File: src/rtl/edge_evt_pkg.sv
// Shared constants for the edge event arbiter: default channel count and
// the encodings of its two-state offer FSM.
package edge_evt_pkg;

    localparam int N_CH_DEF = 4;

    localparam logic [0:0] ST_IDLE  = 1'b0;
    localparam logic [0:0] ST_OFFER = 1'b1;

endpackage

File: src/rtl/edge_capture.sv
// One monitored channel: registers the level, detects a rising edge, holds
// it as pending until the arbiter takes it, and flags edges that were lost.
module edge_capture (
    input  logic clk,
    input  logic rst,
    input  logic sig,
    input  logic take,
    input  logic ovf_clr,
    output logic pending,
    output logic ovf
);

    logic sig_q, sig_d;
    logic pending_q, pending_d;
    logic ovf_q, ovf_d;
    logic rise;

    always_comb begin
        sig_d     = sig;
        rise      = sig & ~sig_q;
        // A rise on the cycle this channel is taken becomes a fresh pending event.
        pending_d = rise | (pending_q & ~take);
        if (rise && pending_q && !take) begin
            ovf_d = 1'b1;
        end else if (ovf_clr) begin
            ovf_d = 1'b0;
        end else begin
            ovf_d = ovf_q;
        end
    end

    always_ff @(posedge clk) begin
        if (rst) begin
            sig_q     <= 1'b0;
            pending_q <= 1'b0;
            ovf_q     <= 1'b0;
        end else begin
            sig_q     <= sig_d;
            pending_q <= pending_d;
            ovf_q     <= ovf_d;
        end
    end

    assign pending = pending_q;
    assign ovf     = ovf_q;

endmodule

File: src/rtl/edge_event_arbiter.sv
// Rising-edge detector over N_CH channels with round-robin arbitration and a
// valid/ready event port that can sustain one event per cycle.
module edge_event_arbiter
    import edge_evt_pkg::*;
#(
    parameter int N_CH = N_CH_DEF,
    parameter int ID_W = $clog2(N_CH)
) (
    input  logic            clk,
    input  logic            rst,
    input  logic [N_CH-1:0] sig,
    input  logic            evt_ready,
    input  logic            ovf_clr,
    output logic            evt_valid,
    output logic [ID_W-1:0] evt_id,
    output logic [N_CH-1:0] ovf
);

    // Handshake: an event transfers on a rising edge where evt_valid and
    // evt_ready are both high; evt_id is held stable until that edge, and
    // evt_ready is ignored while evt_valid is low.

    logic [N_CH-1:0] pending;
    logic [N_CH-1:0] take;
    logic [0:0]      state_q, state_d;
    logic [ID_W-1:0] evt_id_q, evt_id_d;
    logic [ID_W-1:0] last_grant_q, last_grant_d;
    logic [ID_W-1:0] win;
    logic [ID_W-1:0] cand;
    logic            found;
    logic            handshake;
    logic            load;

    for (genvar i = 0; i < N_CH; i++) begin : g_ch
        edge_capture u_cap (
            .clk     (clk),
            .rst     (rst),
            .sig     (sig[i]),
            .take    (take[i]),
            .ovf_clr (ovf_clr),
            .pending (pending[i]),
            .ovf     (ovf[i])
        );
    end

    // First pending channel searching upward from the one after the last grant.
    always_comb begin
        found = 1'b0;
        win   = '0;
        cand  = '0;
        for (int k = 1; k <= N_CH; k++) begin
            cand = ID_W'((int'(last_grant_q) + k) % N_CH);
            if (!found && pending[cand]) begin
                found = 1'b1;
                win   = cand;
            end
        end
    end

    always_comb begin
        state_d      = state_q;
        evt_id_d     = evt_id_q;
        last_grant_d = last_grant_q;
        take         = '0;
        handshake    = (state_q == ST_OFFER) && evt_ready;
        load         = ((state_q == ST_IDLE) || handshake) && found;
        if (load) begin
            take[win]    = 1'b1;
            evt_id_d     = win;
            last_grant_d = win;
            state_d      = ST_OFFER;
        end else if (handshake) begin
            state_d = ST_IDLE;
        end
    end

    always_ff @(posedge clk) begin
        if (rst) begin
            state_q      <= ST_IDLE;
            evt_id_q     <= '0;
            last_grant_q <= ID_W'(N_CH - 1);
        end else begin
            state_q      <= state_d;
            evt_id_q     <= evt_id_d;
            last_grant_q <= last_grant_d;
        end
    end

    assign evt_valid = (state_q == ST_OFFER);
    assign evt_id    = evt_id_q;

endmodule

File: config.mk
export PLATFORM = ihp-sg13g2
export DESIGN_NAME = edge_event_arbiter
export DESIGN_NICKNAME = d
export VERILOG_FILES = /design/src/rtl/edge_evt_pkg.sv /design/src/rtl/edge_capture.sv /design/src/rtl/edge_event_arbiter.sv
export SDC_FILE = /design/constraint.sdc
export NUM_CORES = 1
export LEC_CHECK = 0
export ABC_AREA = 1
export ABC_CLOCK_PERIOD_IN_PS = 1100
export BUFFER_PORTS_ARGS = -buffer_cell sg13g2_buf_2
export CORE_AREA = 25 25 88 91
export DETAILED_ROUTE_END_ITERATION = 8
export DIE_AREA = 0 0 113 116
export GPL_ROUTABILITY_DRIVEN = 0
export PLACE_DENSITY = 0.72
export REMOVE_ABC_BUFFERS = 1
export SKIP_LAST_GASP = 1
export SLEW_MARGIN = 20
export SYNTH_ARGS = -nofsm -noshare
export SYNTH_HDL_FRONTEND = slang
export SYNTH_HIERARCHICAL = 1
export SYNTH_SLANG_ARGS = --single-unit
File: constraint.sdc
create_clock -name clk -period 1.1 [get_ports clk]
set_input_delay 0.165 -clock clk [delete_from_list [all_inputs] [get_ports clk]]
set_output_delay 0.165 -clock clk [all_outputs]
set_load 0.005 [all_outputs]
==> results of run 1 <==
[cells in the final DEF (no fill, tap or decap)]
cell      count
inv_2         5
dfrbpq_2      2
nor2_2       18
xor2_1        1
o21ai_1       2
nand3_1       5
buf_2        21
tiehi        17
buf_1        24
inv_4         4
buf_4         1
inv_1        10
nor2b_2       3
inv_8         1
xnor2_1       1
nor2_1       15
a21oi_2       5
nand2_1      12
and2_1        1
a21oi_1       4
nand4_1       1
nand2b_1      5
nand2_2      12
buf_8         1
nor3_2        2
dfrbpq_1     15
[where the power goes]
| part | total, mW | internal [mW] | switching [mW] |
|---|---|---|---|
| registers | 1.04 | 0.981 | 0.0571 |
| logic | 1.17 | 0.542 | 0.629 |
| clock network | 0.234 | 0.0982 | 0.136 |
[sequential cells by signal, summed over array words and instances, names as in the netlist]
| signal | flops |
|---|---|
| last_grant_q | 2 |
| evt_valid | 1 |
| evt_id | 2 |
| g_ch.u_cap/pending | 4 |
| g_ch.u_cap/sig_q | 4 |
| g_ch.u_cap/ovf | 4 |
[cells by family (layout without fill, tap and decap cells)]
group,after synthesis,count (layout),synth area share (%)
compound gates,11,11,6.49
xor+xnor,2,2,1.55
buf+inv,18,67,9.58
flops,17,17,44.4
other cells,5,17,1.94
simple gates,74,74,36.0
[metal layers]
metal	vias to the layer above	wire (um)	track usage [%]
Metal1	500	-	-
Metal2	371	1920	9.77
Metal3	26	1140	5.04
Metal4	0	94	0.105
Metal5	-	0	0
[cell type report]
cell class / count / share of cell area (%)
inverter: 17 / 5.73
clock inverter: 3 / 0.688
clock buffer: 5 / 1.91
sequential: 17 / 35.2
multi-input combinational: 87 / 36.2
timing repair buffer: 42 / 15.0
tie: 17 / 5.19
[worst min-delay path: cells and delay by family]
family | cells | cell delay [ps]
AND/OR/NAND/NOR | 1 | 30
buffers and inverters | 2 | 100
[per-stage QoR]
step	instances	power (mW)	util, %
final	188	2.44	59.2
after CTS	187	2.39	58.6
after floorplan	138	1.69	-
after global placement	178	2.08	56.3
after detailed placement	178	2.11	56.3
after global routing	188	2.61	59.2
[synthesized netlist by cell type (all sizes together)]
| library cell | n | area share (%) |
|---|---|---|
| nor2 | 33 | 16 |
| nand2 | 24 | 11 |
| dfrbpq | 17 | 44 |
| inv | 17 | 7.2 |
| a21oi | 9 | 5.5 |
| nand2b | 5 | 2.4 |
| nand3 | 5 | 2.4 |
| tiehi | 5 | 1.9 |
| nor2b | 3 | 1.8 |
| nor3 | 2 | 1.7 |
| o21ai | 2 | 0.97 |
| and2 | 1 | 0.48 |
| buf | 1 | 2.4 |
| nand4 | 1 | 0.58 |
| xnor2 | 1 | 0.77 |
| xor2 | 1 | 0.77 |
[timing repair]
| item | in CTS | in global routing |
|---|---|---|
| endpoints found under the hold margin | 0 | 0 |
| pin swaps | 3 | 7 |
| endpoints found under the setup margin | 11 | 12 |
| setup buffers | 1 | 1 |
| resized for setup | 6 | 6 |
[path summary, 6_finish.rpt]
path / start / endpoint / slack (ps) / cells after the start
min: sig[0] / g_ch[0].u_cap/sig_q$_SDFF_PP0_ / 120 / 3
max reg2reg: last_grant_q[0]$_SDFFE_PP1P_ / g_ch[3].u_cap/ovf$_SDFFE_PP0P_ / -150 / 11
max: last_grant_q[0]$_SDFFE_PP1P_ / g_ch[3].u_cap/ovf$_SDFFE_PP0P_ / -150 / 11
min reg2reg: evt_id[0]$_SDFFE_PP0P_ / evt_id[0]$_SDFFE_PP0P_ / 310 / 2
==> results.sh, run 1 <==
export IMPL_outcome="finished, violations left"
export IMPL_violations="negative setup slack"
export IMPL_cp_data_arrival_time_ps=1310
export IMPL_ys_seq_area_share_pct=44.4
export IMPL_layout_min_cycle_time_ps=1250
export IMPL_core_um2=4010
export IMPL_dpl_cell_area_um2=2260
export IMPL_ios=15
export IMPL_grt_util_all_layers_pct=3.61
export IMPL_slew_viol_final=0
export IMPL_drc=0
export IMPL_crit_path_cell_trace="buf_2 > nor2_2 > nor3_2 > buf_1 > o21ai_1 > nand3_1 > buf_4 > nor2b_2 > nor2_2 > nand2_2 > a21oi_2"
export IMPL_die_h_um=116
export IMPL_fmaxAchievable_mhz=799
export IMPL_clock_sinks=17
export IMPL_firstDrtPassIters=4
export IMPL_critPathSlowestCell="dfrbpq_2"
export IMPL_crit_required_ps=1160
export IMPL_clockBufferDepth=2
export IMPL_cpPeakStageDelay_ps=210
export IMPL_nWellTaps=0
export IMPL_grt_pass1_vias=936
export IMPL_tns_ps=-1130
export IMPL_setup_slack_ps=-151
export IMPL_cts_root_buf="buf_2"
export IMPL_rows=17
export IMPL_overflow=0
export IMPL_grt_setup_unrepaired="true"
export IMPL_power_density_nw_per_um2=1030
export IMPL_yosys_warnings=7
export IMPL_htreeDepth=2
export IMPL_drt_iter0_drc=49
export IMPL_fin_nets=195
export IMPL_antenna_cells=0
export IMPL_critPathLaunchType="flop"
export IMPL_syn_inst=127
export IMPL_hpwl_mm=2.53
export IMPL_wl_per_cell_um=16.8
export IMPL_cap_violations=0
export IMPL_critPathMaxFanout=5
export IMPL_vias=897
export IMPL_ys_ff_latch=17
export IMPL_cp_top_family="simple AND/OR/NAND/NOR gates"
export IMPL_critPathBufInv=3
export IMPL_ir_worst_vdd_v=0.00835
export IMPL_synth_distinct_cells=23
export IMPL_cts_buffers=5
export IMPL_relSlewSlack_pct=94.1
export IMPL_layout_area_seq_um2=836
export IMPL_cts_tree="built"
export IMPL_cpMostUsedCell="nor2_2"
export IMPL_worst_clock_skew_ps=3.55
export IMPL_grt_start_max_net_pins=8
export IMPL_p_leak_nw=113
export IMPL_netlist_area_um2=1870
export IMPL_synthToLayoutAreaGrowth_pct=26.7
export IMPL_grt_pass1_wl_mm=5.23
export IMPL_hold_viol=0
export IMPL_min_path_type="input port to flop"
export IMPL_drive_gt1_share_pct=39.9
export IMPL_fillers=233
export IMPL_port_buffer_count=14
export IMPL_whs_ps=123
export IMPL_ctsHoldBuffers=0
export IMPL_place_ws_ps=-160
export IMPL_start_util_pct=46.7
export IMPL_multiInputGateArea_um2=860
export IMPL_clk_pin_slew_worst_paths_ps=50
export IMPL_path_class="flop to flop"
export IMPL_ant_nets=0
export IMPL_vias_per_cell=4.77
export IMPL_clock_latency_ps=190
export IMPL_stdcell_area_um2=2380
export IMPL_die_area_um2=13100
export IMPL_period_share_pct=114
export IMPL_worstMarginPinSlew_ps=148
export IMPL_antenna_found_initial=0
export IMPL_avgSynthCellArea_um2=14.8
export IMPL_totalWireLength_mm=3.16
export IMPL_drv_fanout=0
export IMPL_setup_violations=11
export IMPL_fp_dieW_um=113
export IMPL_crit_path_end_kind="flop"
Note: power is estimated with default switching activity, not from simulation.
==> inputs of run 2 (changes only) <==
- PLACE_DENSITY: 0.72 -> default
- PLACE_DENSITY_LB_ADDON: default -> 0.1
- SKIP_LAST_GASP: 1 -> default
==> run 2 against run 1 <==
Net effect: the flow still finishes with violations (negative setup slack); wire length decreased by 1.7%; highest routed layer unchanged; core utilization increased by 0.86 points; sequential power about the same; cell area increased by 1.5%; worst setup slack improved by 7.4 ps; critical path depth increased by 3; total power increased by 3.4%; worst hold slack got worse by 6.6 ps.
==> results.sh, run 2 (synthesis results as in run 1) <==
export IMPL_slew_viol_final=0
export IMPL_core_um2=4010
export IMPL_cts_tree="built"
export IMPL_drive_gt1_share_pct=45.7
export IMPL_firstDrtPassIters=4
export IMPL_wl_per_cell_um=16.7
export IMPL_grt_pass1_vias=898
export IMPL_holdCritStartpoint="sig[1]"
export IMPL_setup_violations=10
export IMPL_power_density_nw_per_um2=1050
export IMPL_hpwl_mm=2.49
export IMPL_ctsHoldBuffers=0
export IMPL_overflow=0
export IMPL_drv_fanout=0
export IMPL_clock_sinks=17
export IMPL_fp_dieW_um=113
export IMPL_vias_per_cell=4.62
export IMPL_synthToLayoutAreaGrowth_pct=28.6
export IMPL_clk_pin_slew_worst_paths_ps=60
export IMPL_outcome="finished, violations left"
export IMPL_critPathLaunchType="flop"
export IMPL_grt_start_max_net_pins=9
export IMPL_r2r_start="last_grant_q[0]$_SDFFE_PP1P_"
export IMPL_cp_data_arrival_time_ps=1320
export IMPL_ios=15
export IMPL_cap_violations=0
export IMPL_grt_pass1_wl_mm=4.98
export IMPL_htreeDepth=2
export IMPL_setup_slack_ps=-144
export IMPL_clockBufferDepth=2
export IMPL_reg2reg_setup_slack_ps=-140
export IMPL_port_buffer_count=14
export IMPL_start_util_pct=46.7
export IMPL_p_leak_nw=112
export IMPL_vias=859
export IMPL_antenna_cells=0
export IMPL_rows=17
export IMPL_nWellTaps=0
export IMPL_relSlewSlack_pct=92.5
export IMPL_min_path_type="input port to flop"
export IMPL_min_path_cells=3
export IMPL_ant_nets=0
export IMPL_path_class="flop to flop"
export IMPL_violations="negative setup slack"
export IMPL_fmaxAchievable_mhz=804
export IMPL_antenna_found_initial=0
export IMPL_period_share_pct=113
export IMPL_rr_endpoint="g_ch[0].u_cap/ovf$_SDFFE_PP0P_"
export IMPL_fin_nets=193
export IMPL_grt_setup_unrepaired="true"
export IMPL_die_h_um=116
export IMPL_drt_iter0_drc=54
export IMPL_clock_latency_ps=190
export IMPL_ir_worst_vdd_v=0.00856
export IMPL_cts_root_buf="buf_2"
export IMPL_tns_ps=-1020
export IMPL_hold_viol=0
export IMPL_critPathMaxFanout=6
export IMPL_fillers=231
export IMPL_reg2reg_depth=14
export IMPL_layout_min_cycle_time_ps=1240
export IMPL_worst_clock_skew_ps=4.91
export IMPL_dp_cells=176
export IMPL_final_cell_mix="buf_2 (21), buf_1 (21), nor2_2 (20)"
export IMPL_cts_buffers=5
export IMPL_stdcell_count=186
export IMPL_crit_required_ps=1180
export IMPL_die_area_um2=13100
export IMPL_min_to="g_ch[1].u_cap/sig_q$_SDFF_PP0_"
export IMPL_grt_util_all_layers_pct=3.52
export IMPL_crit_path_end_kind="flop"
export IMPL_drc=0
export IMPL_totalWireLength_mm=3.10
export IMPL_worstMarginPinSlew_ps=187
run 2: per-stage QoR:
| stage | total power [mW] | setup slack (ps) | hold slack, ps | instance area (um2) | utilization [%] |
|---|---|---|---|---|---|
| after floorplan | 1.69 | -113 | 215 | 1920 | - |
| after global placement | 2.08 | -123 | 294 | 2240 | 55.9 |
| after detailed placement | 2.10 | -164 | 298 | 2240 | 55.9 |
| after CTS | 2.37 | -154 | 103 | 2320 | 57.8 |
| after global routing | 2.71 | -248 | 91.0 | 2410 | 60.1 |
| final | 2.53 | -144 | 116 | 2410 | 60.1 |
run 2: what timing repair did:
item                                    in CTS  in global routing
pin swaps                                    2                 16
setup buffers                                0                  3
endpoints found under the setup margin      11                 12
resized for setup                            4                 20
cloned                                       0                  0
run 2: worst max-delay path by stage:
stage,start,endpoint,cells after the start
floorplan,last_grant_q[0]$_SDFFE_PP1P_,g_ch[2].u_cap/ovf$_SDFFE_PP0P_,10
global placement,last_grant_q[0]$_SDFFE_PP1P_,g_ch[0].u_cap/ovf$_SDFFE_PP0P_,14
detailed placement,last_grant_q[0]$_SDFFE_PP1P_,g_ch[0].u_cap/ovf$_SDFFE_PP0P_,13
CTS,last_grant_q[0]$_SDFFE_PP1P_,g_ch[0].u_cap/ovf$_SDFFE_PP0P_,14
global route,last_grant_q[0]$_SDFFE_PP1P_,g_ch[0].u_cap/ovf$_SDFFE_PP0P_,14
finish,last_grant_q[0]$_SDFFE_PP1P_,g_ch[0].u_cap/ovf$_SDFFE_PP0P_,14
run 2: worst max-delay path: stages, from the launching register on:
cell	delay, ps
dfrbpq_2	200
buf_8	90
inv_8	30
nor2_2	80
nor2_2	50
buf_1	70
nand2_2	30
nand2_2	40
nand2_2	40
nand3_1	120
and2_2	140
nor3_2	90
nor2_2	60
nand2_2	50
a21oi_2	50
run 2: routing by layer:
layer | wire, um | global-route usage [%] | up-vias
Metal1 | - | - | 497
Metal2 | 1910 | 9.39 | 352
Metal4 | 59 | 0 | 0
Metal3 | 1130 | 5.12 | 10
Metal5 | 0 | 0 | -
run 2: area by class of cell:
class                      instances  area [um2]  share of cell area (%)
clock buffer                       5        45.4                    1.88
clock inverter                     3        16.3                   0.678
inverter                          17         136                    5.65
multi-input combinational         87         893                    37.0
sequential                        17         836                    34.7
tie                               17         123                    5.12
timing repair buffer              40         359                    14.9
run 2: where the power goes:
group	switching, mW	internal (mW)
registers	0.0506	0.981
logic	0.665	0.589
clock network	0.143	0.0984
total	0.858	1.67
==> inputs of run 3 (changes only) <==
- ABC_CLOCK_PERIOD_IN_PS: 1100 -> 1500
- clock period: 1.1 -> 1.5 ns (I/O delays scaled with it)
==> run 3 against run 2 <==
Net effect: the flow now finishes without violations; register-to-register slack better by 350 ps; via count shrank 10%; fmax fell by 3.7%; highest routed layer unchanged; clock skew decreased by 0.62 ps; combinational power down 53%; largest power group is now registers; critical path depth shrank 5; flip-flop and latch count is the same; total power fell by 39%; wire length fell by 11%.
==> results.sh, run 3 (synthesis results as in run 1) <==
export IMPL_outcome="finished, final reports clean"
export IMPL_crit_path_cell_trace="xnor2_1 > nor2_1 > o21ai_1 > nand3_1 > nand2_1 > nor2_1 > nor2_2 > nand2_2 > a21oi_2"
export IMPL_grt_setup_unrepaired="false"
export IMPL_grt_pass1_vias=816
export IMPL_nWellTaps=0
export IMPL_relSlewSlack_pct=91.7
export IMPL_worstMarginPinSlew_ps=208
export IMPL_ctsHoldBuffers=0
export IMPL_drive_gt1_share_pct=36.8
export IMPL_cts_tree="built"
export IMPL_die_h_um=116
export IMPL_crit_required_ps=1560
export IMPL_overflow=0
export IMPL_drc=0
export IMPL_combPwrFrac_pct=38.1
export IMPL_worstSetupEndpoint="g_ch[2].u_cap/ovf$_SDFFE_PP0P_"
export IMPL_power_density_nw_per_um2=721
export IMPL_ir_worst_vdd_v=0.00837
export IMPL_cts_buffers=5
export IMPL_wl_per_cell_um=17.0
export IMPL_layout_min_cycle_time_ps=1290
export IMPL_cp_data_arrival_time_ps=1350
export IMPL_firstDrtPassIters=4
export IMPL_clockBufferDepth=2
export IMPL_antenna_found_initial=0
export IMPL_setup_violations=0
export IMPL_path_class="flop to flop"
export IMPL_antenna_cells=0
export IMPL_critPathMaxFanout=7
export IMPL_setup_slack_ps=208
export IMPL_layout_commonest_cell="buf_2"
export IMPL_die_area_um2=13100
export IMPL_reg2reg_setup_slack_ps=210
export IMPL_rr_endpoint="g_ch[2].u_cap/ovf$_SDFFE_PP0P_"
export IMPL_fmaxAchievable_mhz=774
export IMPL_vias=772
export IMPL_whs_ps=163
export IMPL_cts_resized=0
export IMPL_totalWireLength_mm=2.76
export IMPL_drt_iter0_drc=52
export IMPL_cts_root_buf="buf_2"
export IMPL_post_cts_setup_buffers=0
export IMPL_clkPwrFrac_pct=11.2
export IMPL_fin_nets=170
export IMPL_htreeDepth=2
export IMPL_fp_dieW_um=113
export IMPL_dpl_cell_area_um2=2060
export IMPL_clock_sinks=17
export IMPL_wl_metal3_mm=1.04
export IMPL_cap_violations=0
export IMPL_place_ws_ps=129
export IMPL_drv_fanout=0
export IMPL_crit_path_end_kind="flop"
export IMPL_final_cell_mix="buf_2 (19), nor2_1 (18), tiehi (17)"
export IMPL_port_buffer_count=14
export IMPL_critPathBufInv=0
export IMPL_core_um2=4010
export IMPL_hold_viol=0
export IMPL_cp_top_family="simple AND/OR/NAND/NOR gates"
export IMPL_power_mw=1.53
export IMPL_stdcell_area_um2=2130
export IMPL_worst_clock_skew_ps=4.29
export IMPL_r2r_start="last_grant_q[1]$_SDFFE_PP1P_"
export IMPL_cpPeakStageDelay_ps=280
export IMPL_hpwl_mm=2.33
export IMPL_tns_ps=0
export IMPL_critPathLaunchType="flop"
export IMPL_p_switching_mw=0.506
export IMPL_synthToLayoutAreaGrowth_pct=13.6
export IMPL_vias_per_cell=4.74
export IMPL_rows=17
export IMPL_fillers=248
export IMPL_ios=15
export IMPL_clk_pin_slew_worst_paths_ps=60
export IMPL_power_frac_seq_pct=50.7
export IMPL_worstSetupPathDepth=9
export IMPL_grt_start_max_net_pins=9
export IMPL_clock_latency_ps=190
export IMPL_grt_pass1_wl_mm=4.76
export IMPL_period_share_pct=86.1
export IMPL_wl_metal4_um=31
export IMPL_swShare_pct=33.0
export IMPL_p_leak_nw=124
export IMPL_startpoint="last_grant_q[1]$_SDFFE_PP1P_"
export IMPL_reg2reg_depth=9
export IMPL_critPathSlowestCell="dfrbpq_1"
export IMPL_min_path_type="input port to flop"
export IMPL_start_util_pct=46.7
export IMPL_cpMostUsedCell="nor2_1"
export IMPL_wl_metal2_mm=1.70
export IMPL_slew_viol_final=0
export IMPL_grt_util_all_layers_pct=3.30
export IMPL_ant_nets=0
export IMPL_p_int_mw=1.03
-- run 3: final cells by class --
type | count | area, um2 | area share, %
Timing Repair Buffer | 17 | 149 | 6.99
Sequential cell | 17 | 835 | 39.2
Tie cell | 17 | 123 | 5.80
Clock buffer | 5 | 45.4 | 2.13
Clock inverter | 3 | 16.3 | 0.767
Multi-Input combinational cell | 87 | 826 | 38.8
Inverter | 17 | 134 | 6.31
-- run 3: power by group through the flow --
stage	combinational, mW	sequential (mW)	clock (mW)
finish	0.584	0.777	0.173
global route	0.666	0.783	0.206
CTS	0.593	0.775	0.182
detailed placement	0.590	0.785	0
global placement	0.585	0.783	0
floorplan	0.460	0.776	0
-- run 3: how the worst min path moves through the flow --
| stage | startpoint | to | cells after the start |
|---|---|---|---|
| after floorplan | rst | g_ch[0].u_cap/ovf$_SDFFE_PP0P_ | 1 |
| after global placement | g_ch[0].u_cap/ovf$_SDFFE_PP0P_ | g_ch[0].u_cap/ovf$_SDFFE_PP0P_ | 2 |
| after detailed placement | g_ch[0].u_cap/ovf$_SDFFE_PP0P_ | g_ch[0].u_cap/ovf$_SDFFE_PP0P_ | 2 |
| after CTS | rst | g_ch[3].u_cap/sig_q$_SDFF_PP0_ | 2 |
| after global routing | rst | g_ch[3].u_cap/sig_q$_SDFF_PP0_ | 2 |
| final | rst | g_ch[3].u_cap/sig_q$_SDFF_PP0_ | 2 |
-- run 3: metrics by stage --
stage / std cells / utilization [%]
after detailed placement: 155 / 51.5
after floorplan: 138 / -
after CTS: 163 / 53.0
final: 163 / 53.1
after global placement: 155 / 51.5
after global routing: 163 / 53.1
-- run 3: routing by layer --
metal | global-route usage, % | part of all wire [%]
Metal4 | 0 | 1.1
Metal3 | 4.54 | 37
Metal2 | 9.14 | 61
Metal5 | 0 | 0
